File: src/rtl/control_pkg.sv
// control_pkg: shared types and decode tables for the control sequencer.
//   - state_t      : sequencer states IDLE, T0..T6, HALT
//   - op_class_t   : execution class of an opcode
//   - OP_*         : opcode constants, ALU_* : ALU operation codes
//   - decode_class / decode_alu_op : opcode -> class / ALU op code
// Optional feature macro: CONTROL_SEQUENCER_MULDIV_EN (MUL/DIV legal when defined).
package control_pkg;

    typedef enum logic [3:0] {
        S_IDLE, S_T0, S_T1, S_T2, S_T3, S_T4, S_T5, S_T6, S_HALT
    } state_t;

    typedef enum logic [2:0] {
        CLS_ALU, CLS_MULDIV, CLS_NOP, CLS_HALT, CLS_ILLEGAL
    } op_class_t;

    // IR field positions
    localparam int OPC_HI = 31;
    localparam int OPC_LO = 27;
    localparam int RA_HI  = 26;
    localparam int RA_LO  = 23;
    localparam int RB_HI  = 22;
    localparam int RB_LO  = 19;
    localparam int RC_HI  = 18;
    localparam int RC_LO  = 15;

    // Opcodes
    localparam logic [4:0] OP_ADD  = 5'b01001;
    localparam logic [4:0] OP_SUB  = 5'b01010;
    localparam logic [4:0] OP_AND  = 5'b01011;
    localparam logic [4:0] OP_OR   = 5'b01100;
    localparam logic [4:0] OP_SHR  = 5'b01101;
    localparam logic [4:0] OP_MUL  = 5'b01110;
    localparam logic [4:0] OP_DIV  = 5'b01111;
    localparam logic [4:0] OP_NOP  = 5'b11000;
    localparam logic [4:0] OP_HALT = 5'b11001;

    // ALU operation codes presented on ALU_op during T4
    localparam logic [4:0] ALU_NONE = 5'b00000;
    localparam logic [4:0] ALU_ADD  = 5'b00011;
    localparam logic [4:0] ALU_SUB  = 5'b00100;
    localparam logic [4:0] ALU_AND  = 5'b00101;
    localparam logic [4:0] ALU_OR   = 5'b00110;
    localparam logic [4:0] ALU_SHR  = 5'b00111;
    localparam logic [4:0] ALU_MUL  = 5'b01000;
    localparam logic [4:0] ALU_DIV  = 5'b01001;

    function automatic op_class_t decode_class(input logic [4:0] opc);
        op_class_t cls;
        case (opc)
            OP_ADD, OP_SUB, OP_AND, OP_OR, OP_SHR: cls = CLS_ALU;
`ifdef CONTROL_SEQUENCER_MULDIV_EN
            OP_MUL, OP_DIV:                        cls = CLS_MULDIV;
`endif
            OP_NOP:                                cls = CLS_NOP;
            OP_HALT:                               cls = CLS_HALT;
            default:                               cls = CLS_ILLEGAL;
        endcase
        return cls;
    endfunction

    function automatic logic [4:0] decode_alu_op(input logic [4:0] opc);
        logic [4:0] op;
        case (opc)
            OP_ADD:  op = ALU_ADD;
            OP_SUB:  op = ALU_SUB;
            OP_AND:  op = ALU_AND;
            OP_OR:   op = ALU_OR;
            OP_SHR:  op = ALU_SHR;
            OP_MUL:  op = ALU_MUL;
            OP_DIV:  op = ALU_DIV;
            default: op = ALU_NONE;
        endcase
        return op;
    endfunction

endpackage

File: src/rtl/control_decode.sv
// control_decode: combinational opcode decoder.
//   opcode  in  5  IR[31:27]
//   op_class out   execution class (ALU, MUL/DIV, NOP, HALT, illegal)
//   alu_op  out 5  ALU operation code for T4
//   illegal out 1  opcode not executable in this build
// MUL/DIV legality follows CONTROL_SEQUENCER_MULDIV_EN.
module control_decode
    import control_pkg::*;
(
    input  logic [4:0] opcode,
    output op_class_t  op_class,
    output logic [4:0] alu_op,
    output logic       illegal
);

    assign op_class = decode_class(opcode);
    assign alu_op   = decode_alu_op(opcode);
    assign illegal  = (op_class == CLS_ILLEGAL);

endmodule

File: src/rtl/control_sequencer.sv
// control_sequencer: Moore control unit for the single-bus datapath.
// Fetch T0-T2, execute T3-T6, counts retired instructions.
//   Clock, Clear(async, active high), Run, MemReady, IR[31:0]  inputs
//   bus drive strobes  : PCout Zlowout ZHighout MDRout Rout
//   load strobes       : MARin PCin MDRin IRin Yin Rin ZLowIn ZHighIn HIin LOin
//   misc               : IncPC Read ALU_op[4:0] Gra Grb Grc
//   status             : Halted IllegalOp InstrCount[CNT_W-1:0]
// Macro CONTROL_SEQUENCER_MULDIV_EN enables MUL/DIV (T6, ZHighIn/ZHighout/HIin/LOin).
module control_sequencer
    import control_pkg::*;
#(
    parameter int CNT_W = 16
)
(
    input  logic             Clock,
    input  logic             Clear,
    input  logic             Run,
    input  logic             MemReady,
    input  logic [31:0]      IR,
    output logic             PCout,
    output logic             Zlowout,
    output logic             ZHighout,
    output logic             MDRout,
    output logic             Rout,
    output logic             MARin,
    output logic             PCin,
    output logic             MDRin,
    output logic             IRin,
    output logic             Yin,
    output logic             Rin,
    output logic             ZLowIn,
    output logic             ZHighIn,
    output logic             HIin,
    output logic             LOin,
    output logic             IncPC,
    output logic             Read,
    output logic [4:0]       ALU_op,
    output logic             Gra,
    output logic             Grb,
    output logic             Grc,
    output logic             Halted,
    output logic             IllegalOp,
    output logic [CNT_W-1:0] InstrCount
);

    state_t           state_reg, state_next;
    logic             t1_first_reg;
    logic             illegal_reg;
    logic [CNT_W-1:0] count_reg;
    logic             retire;

    op_class_t        dec_class;
    logic [4:0]       dec_alu_op;
    logic             dec_illegal;

    // Register fields are consumed by the datapath's register encoder, not here.
    logic ir_fields_unused;
    assign ir_fields_unused = ^IR[RA_HI:0];

    control_decode u_decode (
        .opcode   (IR[OPC_HI:OPC_LO]),
        .op_class (dec_class),
        .alu_op   (dec_alu_op),
        .illegal  (dec_illegal)
    );

    always_ff @(posedge Clock or posedge Clear) begin
        if (Clear) begin
            state_reg    <= S_IDLE;
            t1_first_reg <= 1'b0;
            illegal_reg  <= 1'b0;
            count_reg    <= '0;
        end else begin
            state_reg    <= state_next;
            // T1 is only entered from T0, so this marks the first T1 cycle.
            t1_first_reg <= (state_reg == S_T0);
            if (state_reg == S_T3 && dec_illegal)
                illegal_reg <= 1'b1;
            if (retire)
                count_reg <= count_reg + CNT_W'(1);
        end
    end

    always_comb begin
        state_next = state_reg;
        retire     = 1'b0;
        PCout = 1'b0; Zlowout = 1'b0; ZHighout = 1'b0; MDRout = 1'b0; Rout = 1'b0;
        MARin = 1'b0; PCin = 1'b0; MDRin = 1'b0; IRin = 1'b0; Yin = 1'b0; Rin = 1'b0;
        ZLowIn = 1'b0; ZHighIn = 1'b0; HIin = 1'b0; LOin = 1'b0;
        IncPC = 1'b0; Read = 1'b0; ALU_op = ALU_NONE;
        Gra = 1'b0; Grb = 1'b0; Grc = 1'b0;

        case (state_reg)
            S_IDLE: begin
                if (Run)
                    state_next = S_T0;
            end
            S_T0: begin
                PCout = 1'b1; MARin = 1'b1; IncPC = 1'b1; ZLowIn = 1'b1;
                state_next = S_T1;
            end
            S_T1: begin
                // Incremented PC is loaded once; Read/MDRin hold through the stall.
                Zlowout = 1'b1; Read = 1'b1; MDRin = 1'b1;
                PCin    = t1_first_reg;
                if (MemReady)
                    state_next = S_T2;
            end
            S_T2: begin
                MDRout = 1'b1; IRin = 1'b1;
                state_next = S_T3;
            end
            S_T3: begin
                case (dec_class)
                    CLS_ALU, CLS_MULDIV: begin
                        Grb = 1'b1; Rout = 1'b1; Yin = 1'b1;
                        state_next = S_T4;
                    end
                    CLS_NOP: retire     = 1'b1;
                    default: state_next = S_HALT;
                endcase
            end
            S_T4: begin
                Grc = 1'b1; Rout = 1'b1; ZLowIn = 1'b1;
                ALU_op = dec_alu_op;
`ifdef CONTROL_SEQUENCER_MULDIV_EN
                ZHighIn = (dec_class == CLS_MULDIV);
`endif
                state_next = S_T5;
            end
            S_T5: begin
                Zlowout = 1'b1;
`ifdef CONTROL_SEQUENCER_MULDIV_EN
                if (dec_class == CLS_MULDIV) begin
                    LOin = 1'b1;
                    state_next = S_T6;
                end else begin
                    Gra = 1'b1; Rin = 1'b1;
                    retire = 1'b1;
                end
`else
                Gra = 1'b1; Rin = 1'b1;
                retire = 1'b1;
`endif
            end
`ifdef CONTROL_SEQUENCER_MULDIV_EN
            S_T6: begin
                ZHighout = 1'b1; HIin = 1'b1;
                retire = 1'b1;
            end
`endif
            S_HALT: state_next = S_HALT;
            default: state_next = S_IDLE;
        endcase

        // Run is only consulted here and in IDLE, so a mid-instruction drop finishes the instruction.
        if (retire)
            state_next = Run ? S_T0 : S_IDLE;
    end

    assign Halted     = (state_reg == S_HALT);
    assign IllegalOp  = illegal_reg;
    assign InstrCount = count_reg;

endmodule

File: config.mk
export PLATFORM = ihp-sg13g2
export DESIGN_NAME = control_sequencer
export DESIGN_NICKNAME = d
export VERILOG_FILES = /design/src/rtl/control_pkg.sv /design/src/rtl/control_decode.sv /design/src/rtl/control_sequencer.sv
export SDC_FILE = /design/constraint.sdc
export NUM_CORES = 1
export LEC_CHECK = 0
export BUFFER_PORTS_ARGS = -buffer_cell sg13g2_buf_2
export CAP_MARGIN = 20
export CORE_MARGIN = 17
export CORE_UTILIZATION = 30
export DETAILED_ROUTE_END_ITERATION = 8
export GPL_TIMING_DRIVEN = 0
export PLACE_DENSITY = 0.58
export SLEW_MARGIN = 10
export SYNTH_ARGS = -nofsm -noshare
export SYNTH_HDL_FRONTEND = slang
export SYNTH_SLANG_ARGS = --single-unit
File: constraint.sdc
create_clock -name Clock -period 1.18 [get_ports Clock]
set_clock_uncertainty 0.2 [all_clocks]
set_input_delay 0 -clock Clock [delete_from_list [all_inputs] [get_ports Clock]]
set_output_delay 0 -clock Clock [all_outputs]
set_load 0.01 [all_outputs]
* Yosys cells after proc, flatten, opt, wreduce, memory -nomap -nowiden
Cells that the tools add are included.
** Cells by class
- Add/subtract/negate cells :: 1
- Equality and inequality tests :: 23
- Mux-type cells :: 22
- Reduce and logical (&&, ||, !) cells :: 8
** Operators by type and width (count)
- 5-bit by 4-bit == test with 1-bit output (second input constant) :: 7
- 4-bit case mux with 8 select lines :: 1
- 4-bit case mux with 7 select lines :: 1
- 16-bit by 1-bit adder with 16-bit output (second input constant) :: 1
- 4-bit by 3-bit == test with 1-bit output (second input constant) :: 3
- 1-bit two-way mux :: 12
- 4-bit two-way mux :: 3
- 5-bit == test (second input constant) :: 2
- 3-bit inequality test (second input constant) :: 3
- 3-bit case mux with 3 select lines :: 1
- 4-bit by 2-bit == test with 1-bit output (second input constant) :: 2
- 4-bit case mux with 2 select lines :: 1
- 2-bit OR reduction :: 3
- 5-bit two-way mux :: 1
- 5-bit OR reduction :: 1
- 4-bit by 1-bit == test with 1-bit output (second input constant) :: 1
- 4-bit == test (second input constant) :: 1
- 4-bit logical NOT :: 1
- 1-bit case mux with 2 select lines :: 2
- 4-bit AND reduction :: 1
- 3-bit by 1-bit == test with 1-bit output (second input constant) :: 1
- 3-bit by 2-bit == test with 1-bit output (second input constant) :: 1
- 3-bit == test (second input constant) :: 1
- 3-bit logical NOT :: 1
- 2 further kinds :: 2
** Word-level totals
- Bits in registers :: 22
- Bits of input ports :: 36
- Output and inout bits :: 43
- Logic and storage cells :: 58

* Depth between registers and ports, before layout
Gate-level depths: netlist (run 1).
- Depth in word-level cells :: 8
- Gate-level depth with buffers :: 7
- Mapped depth without buffers :: 5

* Cells and area by module
From an unflattened synthesis (run 1), not the netlist that was laid out.
** Unflattened totals
- Cells, all modules :: 140
- Area, all modules :: 2226.3 um2
** By module, submodules not included
- control_sequencer :: instances 1, cells an instance 122, area an instance 2046.6 um2, seq. area each 1077.8 um2
- control_decode :: instances 1, cells an instance 18, area an instance 179.6 um2, seq. area each 0.0 um2

* Worst setup path before layout (run 1)
No wires, ideal clock.
- Path kind :: flip-flop to flip-flop
- Start :: register count_reg[1] (netlist: InstrCount[1])
- End :: register count_reg[15] (netlist: InstrCount[15])
- Setup time :: 0.124 ns
- Data arrival time :: 0.998 ns
- Data required time :: 0.856 ns
- Setup slack :: -0.141 ns
- Cell stages (with the launch flop) :: 8
- Buffers on the path :: 2
- Clock period less this slack :: 1.321 ns
- Cell sequence :: dfrbpq_1 > buf_8 > and4_2 > nand4_1 > a21o_1 > buf_4 > nor3_1 > xor2_1
** On the way
- Cells in the longest elaborated chain, start to end :: 1
** RTL lines
- start: declaration :: line control_sequencer.sv:49 : logic [CNT_W-1:0] count_reg;
- start signal: assignment :: line control_sequencer.sv:80 : count_reg <= count_reg + CNT_W'(1);
- 16-bit by 1-bit adder with 16-bit output :: line control_sequencer.sv:80
No other way between the ends.
A chain may end at the register's enable or synchronous reset.

* Worst setup path in the final report (run 1)
- Start :: register count_reg[8] (netlist: InstrCount[8])
- End :: register count_reg[10] (netlist: InstrCount[10])
Same word-level chain as after synthesis.

==> results.md, run 1 <==
- In the final layout, the share of cells above drive strength 1 is 0.400.
- The cell depth of the worst flop-to-flop path is 7.
- For this run, the number of Yosys warnings is 1.
- The port buffer count is 46.
- TritonCTS built the clock tree.
- The mean routed wirelength per cell is 20.5 µm.
- The total power draw is 2.62 mW.
- For the pin with the worst max-slew slack, the measured transition is ~0.34 ns.
- The power per cell area is 806 mW/mm².
- The largest stage delay on the critical path is ~0.20 ns.
- 0 antenna diodes ended up in the layout.
- For this design, the slowest cell found on the critical path is sg13g2_dfrbpq_2.
- The family with the most delay on the worst path is simple AND/OR/NAND/NOR gates.
- The final reports fail on negative setup slack.
- At the later pin of the worst-skew pair, clock insertion delay measures approximately 0.19 ns.
- The maximum VDD drop is 4.95 mV.
- The first detailed-routing pass ran for 4 iterations.
- After synthesis, the netlist uses 23 different library cells.
- The largest net degree at the start of global routing is 9.
- The cell area after synthesis is 0.00216 mm².
- For this configuration, the core starts out at a cell density of 0.321.
- The CTS buffer count is 5.
- In this run the mean area of a mapped cell was 16.1 µm².
- The share of total power in combinational logic is 0.372.
- The share of total power dissipated in sequential elements is 0.500.
- The setup slack of the critical path after layout is -0.0981 ns.
- The reported leakage power is 235 nW.
- The worst max-slew margin expressed relative to the limit is 0.866.
- Setup violations remaining at the end of the flow were counted as 16.
- Summing all flip-flop and latch instances after layout gives 0.00110 mm².
- From left edge to right edge, the die measures 119 µm.
- The final number of max-transition violations was 0.
- The share of total power dissipated in the clock network is 0.128.
- The synthesized design contains 22 register bits.
- Setup repair after global routing could not meet its margin everywhere.
- The kind of end point of the critical path is a flop.
- The global-route total usage across every layer is 0.0480.
- The post-route clock period utilization is 1.08.
- The count of final hold-check violations came to 0.
- The root cell of the clock tree is sg13g2_buf_4.
- STA classifies the critical path startpoint as a flop.
- In the final design database the tool counted ~280 nets.
- The number of cells on the critical path is 7.
- Of the synthesized area, sequential elements account for 0.500.
- The share of synthesized area in the top cell type comes to 0.500.
- During tapcell insertion the tool placed 0 well taps.
- After synthesis, the cell types taking the most area are sg13g2_dfrbpq_1 50%, sg13g2_xnor2_1 8.1%, sg13g2_nand3_1 4.2%, sg13g2_nor2_1 4.0%, sg13g2_buf_1 3.7%.
- The number of global-route vias before repair is 1199.
- The largest fanout on the critical path is 7.
- The number of antenna violations at the first check in global routing is 0.
- The flip-flop count of the largest register after layout is 16.
- In this run the core area contains 21 standard-cell rows.
- Summed over all nets, the half-perimeter wirelength after detailed placement is 3520 µm.
- The number of fillers in the final layout is 406.
- The total detailed-routing wirelength is 4920 µm.
- After technology mapping, the gate count stands at 134.
- For the worst setup path, the data required time is 1.05 ns.
- The multi-input combinational cells in the finished layout cover a total of 0.00100 mm².
- The number of sinks handled by clock tree synthesis is 22.
- The floorplan step defined a die boundary enclosing 0.0141 mm².
- The maximum operating frequency is 782 MHz.
- Timing analysis after detailed placement gives a worst setup slack of -0.207 ns.
- The main flop type after synthesis is sg13g2_dfrbpq_1.
- The max-fanout violation count is 0.
- The global-route wire length before repair is approximately 7600 µm.
- The run finished, with violations left.
- The congestion estimate from routability-driven global placement came to 0.479.
- Across the run, the number of max-cap violations was 0.
- The final routed DRC violation total is 0.
- The buffer and inverter count on the worst path is 2.
- The die span in y is 119 µm.
- Across all layers, the routed design uses 1149 vias.
- The hold path depth is 3.
- The length of routed Metal3 wiring is 2290 µm.
- The overall overflow remaining after global route is 0.
- The routed length on Metal2 is 2570 µm.
- For this design the top-level I/O count stands at ~80.
- For this design the total switching power over the nets is 721 µW.
- In this run the worst hold path is classified as in -> out.
- The synthesis-to-layout area growth is 50.8%.
- After clock tree synthesis, the clock-pin slew on the worst setup and hold paths is 0.05 ns.
- Data arrives at the worst endpoint at between 1 and 1.5 ns.
- The net switching fraction of the power is 0.275.
- The area of the core is 0.00671 mm².
- The maximum buffer depth of the clock tree is 2.
- The routed via count divided by cell count is 4.79.
- Traced cell by cell, the critical path runs through and4_2 > nand4_1 > a21o_1 > buf_8 > buf_1 > nor2_2 > xor2_1.
- The wire length on Metal4 is 57 µm.
- The internal power of the cells is 1.90 mW.
- The first routing iteration left 68 violations.
- The remaining antenna violation count after routing is 0.
- The biggest area consumer among synthesized cells is sg13g2_dfrbpq_1.
- The number of H-tree levels is 2.
- The minimum clock period is 1.28 ns.
- The worst setup path is of the reg -> reg kind.
-- through the flow --
step            util  hold WS [ns]  cells  TNS (ns)  cell area (µm²)
2_1_floorplan      -        -0.161    138    -0.371             2210
3_3_place_gp   0.392     -0.000683    184     -1.38             2630
3_5_place_dp   0.398      -0.00288    189     -2.11             2670
6_report       0.485       0.00912    240    -0.888             3250
5_1_grt        0.485        0.0214    240     -2.63             3250
4_1_cts        0.449       0.00734    221    -0.925             3010
-- worst min-delay path, delay by kind of cell --
kind / cells / cell delay [ns]
buffers and inverters: 2 / 0.16
AND/OR/NAND/NOR: 1 / 0.05
-- final timing paths --
path | slack [ns] | to | startpoint
max in group asynchronous | 0.12 | InstrCount[1] | Clear
max | -0.1 | InstrCount[10] | InstrCount[8]
min | 0.009 | ALU_op[1] | IR[28]
max reg2reg | -0.1 | InstrCount[10] | InstrCount[8]
min in group asynchronous | 0.35 | state_reg[3] | Clear
min reg2reg | 0.08 | InstrCount[15] | InstrCount[15]
-- Yosys cell counts (3+ instances only) --
cell type	n
sg13g2_and2_1	4
sg13g2_buf_1	11
sg13g2_dfrbpq_1	22
sg13g2_inv_1	9
sg13g2_nand2_1	11
sg13g2_nand2b_1	7
sg13g2_nand3_1	10
sg13g2_nand4_1	7
sg13g2_nor2_1	12
sg13g2_nor3_1	7
sg13g2_or2_1	3
sg13g2_xnor2_1	12
sg13g2_xor2_1	5
-- layout by cell type, fill, tap and decap left out, types with 2 or more instances in the layout --
cell type and n:
sg13g2_nor2_2 6, sg13g2_a21oi_1 2, sg13g2_a21o_1 2, sg13g2_nand2_2 4
sg13g2_dfrbpq_2 13, sg13g2_xnor2_1 12, sg13g2_buf_8 3, sg13g2_nor3_2 7
sg13g2_dlygate4sd3_1 5, sg13g2_nor2b_2 2, sg13g2_nand2b_1 6, sg13g2_buf_2 47
sg13g2_nand2_1 7, sg13g2_inv_2 2, sg13g2_nand3_1 10, sg13g2_nand4_1 7
sg13g2_and2_1 4, sg13g2_buf_1 52, sg13g2_tielo 5, sg13g2_or2_1 2
sg13g2_dfrbpq_1 9, sg13g2_and4_2 2, sg13g2_buf_4 6, sg13g2_nor2_1 7
sg13g2_inv_1 8, sg13g2_xor2_1 5
-- power groups by stage --
| stage | logic (mW) | registers [mW] | clock network (mW) |
|---|---|---|---|
| after global placement | 0.684 | 1.32 | 0 |
| after global routing | 1.09 | 1.32 | 0.380 |
| after detailed placement | 0.701 | 1.33 | 0 |
| after CTS | 0.784 | 1.31 | 0.344 |
| final | 0.976 | 1.31 | 0.335 |
| after floorplan | 0.404 | 1.32 | 0 |
-- layer usage --
metal / GRT usage / vias up / part of all wire
Metal4: 0 / 0 / 0.012
Metal1: - / 650 / -
Metal5: 0 / - / 0
Metal3: 0.0821 / 10 / 0.46
Metal2: 0.113 / 489 / 0.52
-- cells by family after synthesis --
| group | after synthesis | synth area share |
|---|---|---|
| buf+inv | 22 | 0.0774 |
| compound gates | 5 | 0.0269 |
| xor+xnor | 17 | 0.114 |
| simple gates | 67 | 0.278 |
| flops | 22 | 0.500 |
| other cells | 1 | 0.00337 |
-- repair_timing --
item | 4_1_cts | 5_1_grt
setup buffers | 20 | 23
hold endpoints to repair | 4 | 0
setup endpoints to repair | 24 | 29
resized for setup | 17 | 19
hold buffers | 5 | 0
pin swaps | 14 | 9
-- area by class of cell --
cell class / instances / share of cell area
clock buffer: 6 / 0.0246
inverter: 9 / 0.0179
tie: 5 / 0.0112
buffer: 11 / 0.0296
clock inverter: 2 / 0.00335
timing repair buffer: 96 / 0.267
sequential: 22 / 0.339
multi-input combinational: 89 / 0.308
No activity file was read; power rests on OpenSTA's default activity.
==> inputs of run 2 (changes only) <==
--- a/config.mk
+++ b/config.mk
@@ -9,6 +9,7 @@
 export CAP_MARGIN = 20
 export CORE_MARGIN = 17
 export CORE_UTILIZATION = 30
+export CTS_BUF_LIST = sg13g2_buf_4 sg13g2_buf_8
 export DETAILED_ROUTE_END_ITERATION = 8
 export GPL_TIMING_DRIVEN = 0
 export PLACE_DENSITY = 0.58
==> run 2 against run 1 <==
- the flow still finishes with violations (negative setup slack)
- global-route usage down 0.080 points
- first-iteration DRC count grew 34%
- largest cell class unchanged
- wire length up 0.67%
- critical path depth stayed put
==> results.md, run 2 (synthesized netlist as in run 1, its figures left out) <==
- The CTS buffer count came to 5 (unchanged).
- The diode insertion count for antenna repair is 0 (unchanged).
- The detailed-route via count is 1166 (+1.5%).
- The register share of total power was 0.503 (+0.003).
- The number of H-tree levels was 2 (unchanged).
- The most common cell after layout, fill and taps aside is sg13g2_buf_1.
- The number of iterations in the first detailed-routing pass is 3 (-1).
- The mean routed wirelength per cell is 20.3 µm (-0.98%).
- The global-route total usage across every layer is 0.0472 (-0.000799).
- The top cell types in the final layout, fill and taps aside, are 54 x sg13g2_buf_1, 48 x sg13g2_buf_2, 13 x sg13g2_dfrbpq_2.
- The starting density of the core came to 0.321 (unchanged).
- The number of nets at the end of the flow is 279 (+1.5%).
- The internal power of the cells is 1.88 mW (-0.80%).
- The number of sinks handled by clock tree synthesis came to 22 (unchanged).
- The post-placement cell count is 189 (unchanged).
- The number of failing setup endpoints in the final timing report came to 18 (+2).
- The setup slack after placement came to -0.207 ns (unchanged).
- The DRC marker count from the first detailed-route iteration came to 91 (+34%).
- The number of non-filler instances in the completed layout was 244 (+1.7%).
- The estimated wirelength of the detail-placed design is 3520 µm (unchanged).
- The count of inserted tapcells is 0 (unchanged).
- The insertion delay to the later sink of the worst-skew pair was 0.19 ns (about the same).
- The maximum operating frequency is 786 MHz (+0.50%).
- The area of the die is 0.0141 mm² (unchanged).
- The worst setup path is launched from a flop.
- The setup slack of the critical path after layout is -0.0918 ns (+0.00630 ns).
- The routed via count divided by cell count is 4.78 (-0.18%).
- The setup TNS after final layout is -1.07 ns (-0.184 ns).
- The path class of the tightest hold or removal check is in -> out.
- The total power draw is 2.60 mW (-0.60%).
- Setup repair after global routing could not meet its margin everywhere.
- The max-capacitance violation count is 0 (unchanged).
- The global-route wire length before repair is 7490 µm (-1.8%).
- The required time at the endpoint of the critical path came to 1.05 ns (about the same).
- The worst max-slew margin expressed relative to the limit is 0.908 (+0.0424).
- The net switching fraction of the power is 0.277 (+0.00146).
- The worst hold slack after final layout is 0.0102 ns (+0.00107 ns).
- The root cell of the clock tree is sg13g2_buf_4.
- The worst setup path is captured at a flop.
- The maximum VDD drop is 4.95 mV (about the same).
- The number of antenna violations at the first check in global routing is 0 (unchanged).
- The proportion of layout cells with a drive suffix above 1 is 0.393 (-0.00656).
- The remaining antenna violation count after routing is 0 (unchanged).
- The total I/O pin count is 79 (unchanged).
- The routed length on Metal2 is 2630 µm (+2.3%).
- The setup path with the least slack is of type reg -> reg.
- The synthesis-to-layout area growth is 52.1%.
- The final standard cell area without fillers was 0.00328 mm² (+0.84%).
- The reported leakage power is 233 nW (-0.85%).
- The largest net degree at the start of global routing was 9 (unchanged).
- The share of total power in combinational logic was 0.370 (-0.002).
- The switching power is 721 µW (about the same).
- The max-fanout violation count is 0 (unchanged).
- The minimum clock period is 1.27 ns (-0.00630 ns).
- The number of rows created at floorplan was 21 (unchanged).
- The total detailed-routing wirelength is 4950 µm (+0.67%).
- The flip-flop count of the largest register after layout is 16 (unchanged).
- The die span in y is 119 µm (unchanged).
- The last weighted congestion value of the routability-driven placer was 0.479 (unchanged).
- The maximum buffer depth of the clock tree is 2 (unchanged).
- The CTS tree is done.
- The top routing layer in use is Metal4.
- The checks that failed: negative setup slack.
- The number of fillers in the final layout is 409 (+0.74%).
- The startpoint of the worst setup timing path is InstrCount[8].
- The length of routed Metal3 wiring came to 2300 µm (+0.44%).
- The wire length on Metal4 is 21 µm (-63%).
- The data arrival time at the worst-slack endpoint came to 1.14 ns (about the same).
- The standard cell area after detailed placement was 0.00267 mm² (unchanged).
- The number of global-route vias before repair is 1184 (-1.3%).
- The power per cell area is 794 mW/mm² (-1.4%).
- The port buffer count came to 46 (unchanged).
- The critical register-to-register path startpoint is InstrCount[8].
- The proportion of power drawn by the clock network is 0.127 (about the same).
- The worst hold path begins at IR[28].
- The largest fanout on the critical path is 7 (unchanged).
- The final routed DRC violation total is 0 (unchanged).
- The count of final hold-check violations is 0 (unchanged).
- The overall overflow remaining after global route is 0 (unchanged).
- The final number of max-transition violations came to 0 (unchanged).
- The area of the core is 0.00671 mm² (unchanged).
- The final core utilization is 0.489 (+0.00406).
- The run finished, with violations left.
- The post-route clock period utilization is 1.08 (-0.00534).
- The clock-pin transition on the worst setup and hold timing paths is 0.05 ns (about the same).
- The worst-margin pin slew is 0.230 ns (-0.106 ns).
- The die width came to 119 µm (unchanged).
==> run 2: changes by cell type in the layout (fill, tap and decap cells not counted), sizes merged <==
| cell | delta |
|---|---|
| buf | +3 |
| inv | +1 |
==> run 2: layout make-up <==
cell class / instances / area (µm²) / area share
clock buffer: 5 / 72.6 / 0.0221
multi-input combinational: 89 / 1000 / 0.305
tie: 5 / 36.3 / 0.0111
buffer: 11 / 96.2 / 0.0293
timing repair buffer: 100 / 898 / 0.274
inverter: 9 / 58.1 / 0.0177
clock inverter: 3 / 16.3 / 0.00498
sequential: 22 / 1100 / 0.336
==> run 2: path summary, 6_finish.rpt <==
path                                        to  cells past startpoint  slack, ns
worst max-delay path            InstrCount[10]                      7      -0.09
max in group asynchronous        InstrCount[1]                      5       0.14
min in group asynchronous         state_reg[3]                      4       0.34
worst min register to register  InstrCount[15]                      1       0.08
worst max register to register  InstrCount[10]                      7      -0.09
worst min-delay path                 ALU_op[1]                      3       0.01
==> run 2: timing repair <==
action | CTS | global route
endpoints found under the hold margin | 4 | 0
setup endpoints to repair | 24 | 29
hold buffers | 5 | 0
resized for setup | 15 | 21
pin swaps | 9 | 10
setup buffers | 19 | 28
cloned | 0 | 0
==> run 2: routing by layer <==
layer,vias to the layer above,GRT usage
Metal2,500,0.109
Metal5,-,0
Metal3,6,0.0821
Metal1,660,-
Metal4,0,0
==> run 2: critical path, stage by stage, from the launching register on <==
cell	delay [ns]
sg13g2_dfrbpq_2	0.20
sg13g2_and4_2	0.19
sg13g2_nand4_1	0.12
sg13g2_a21o_1	0.15
sg13g2_buf_8	0.09
sg13g2_buf_1	0.07
sg13g2_nor2_2	0.05
sg13g2_xor2_1	0.09
==> run 2: power groups by stage <==
stage               sequential [mW]  combinational (mW)  clock [mW]
floorplan                      1.32               0.404           0
global placement               1.32               0.684           0
detailed placement             1.33               0.701           0
CTS                            1.31               0.774       0.338
global route                   1.33                1.08       0.374
finish                         1.31               0.964       0.331
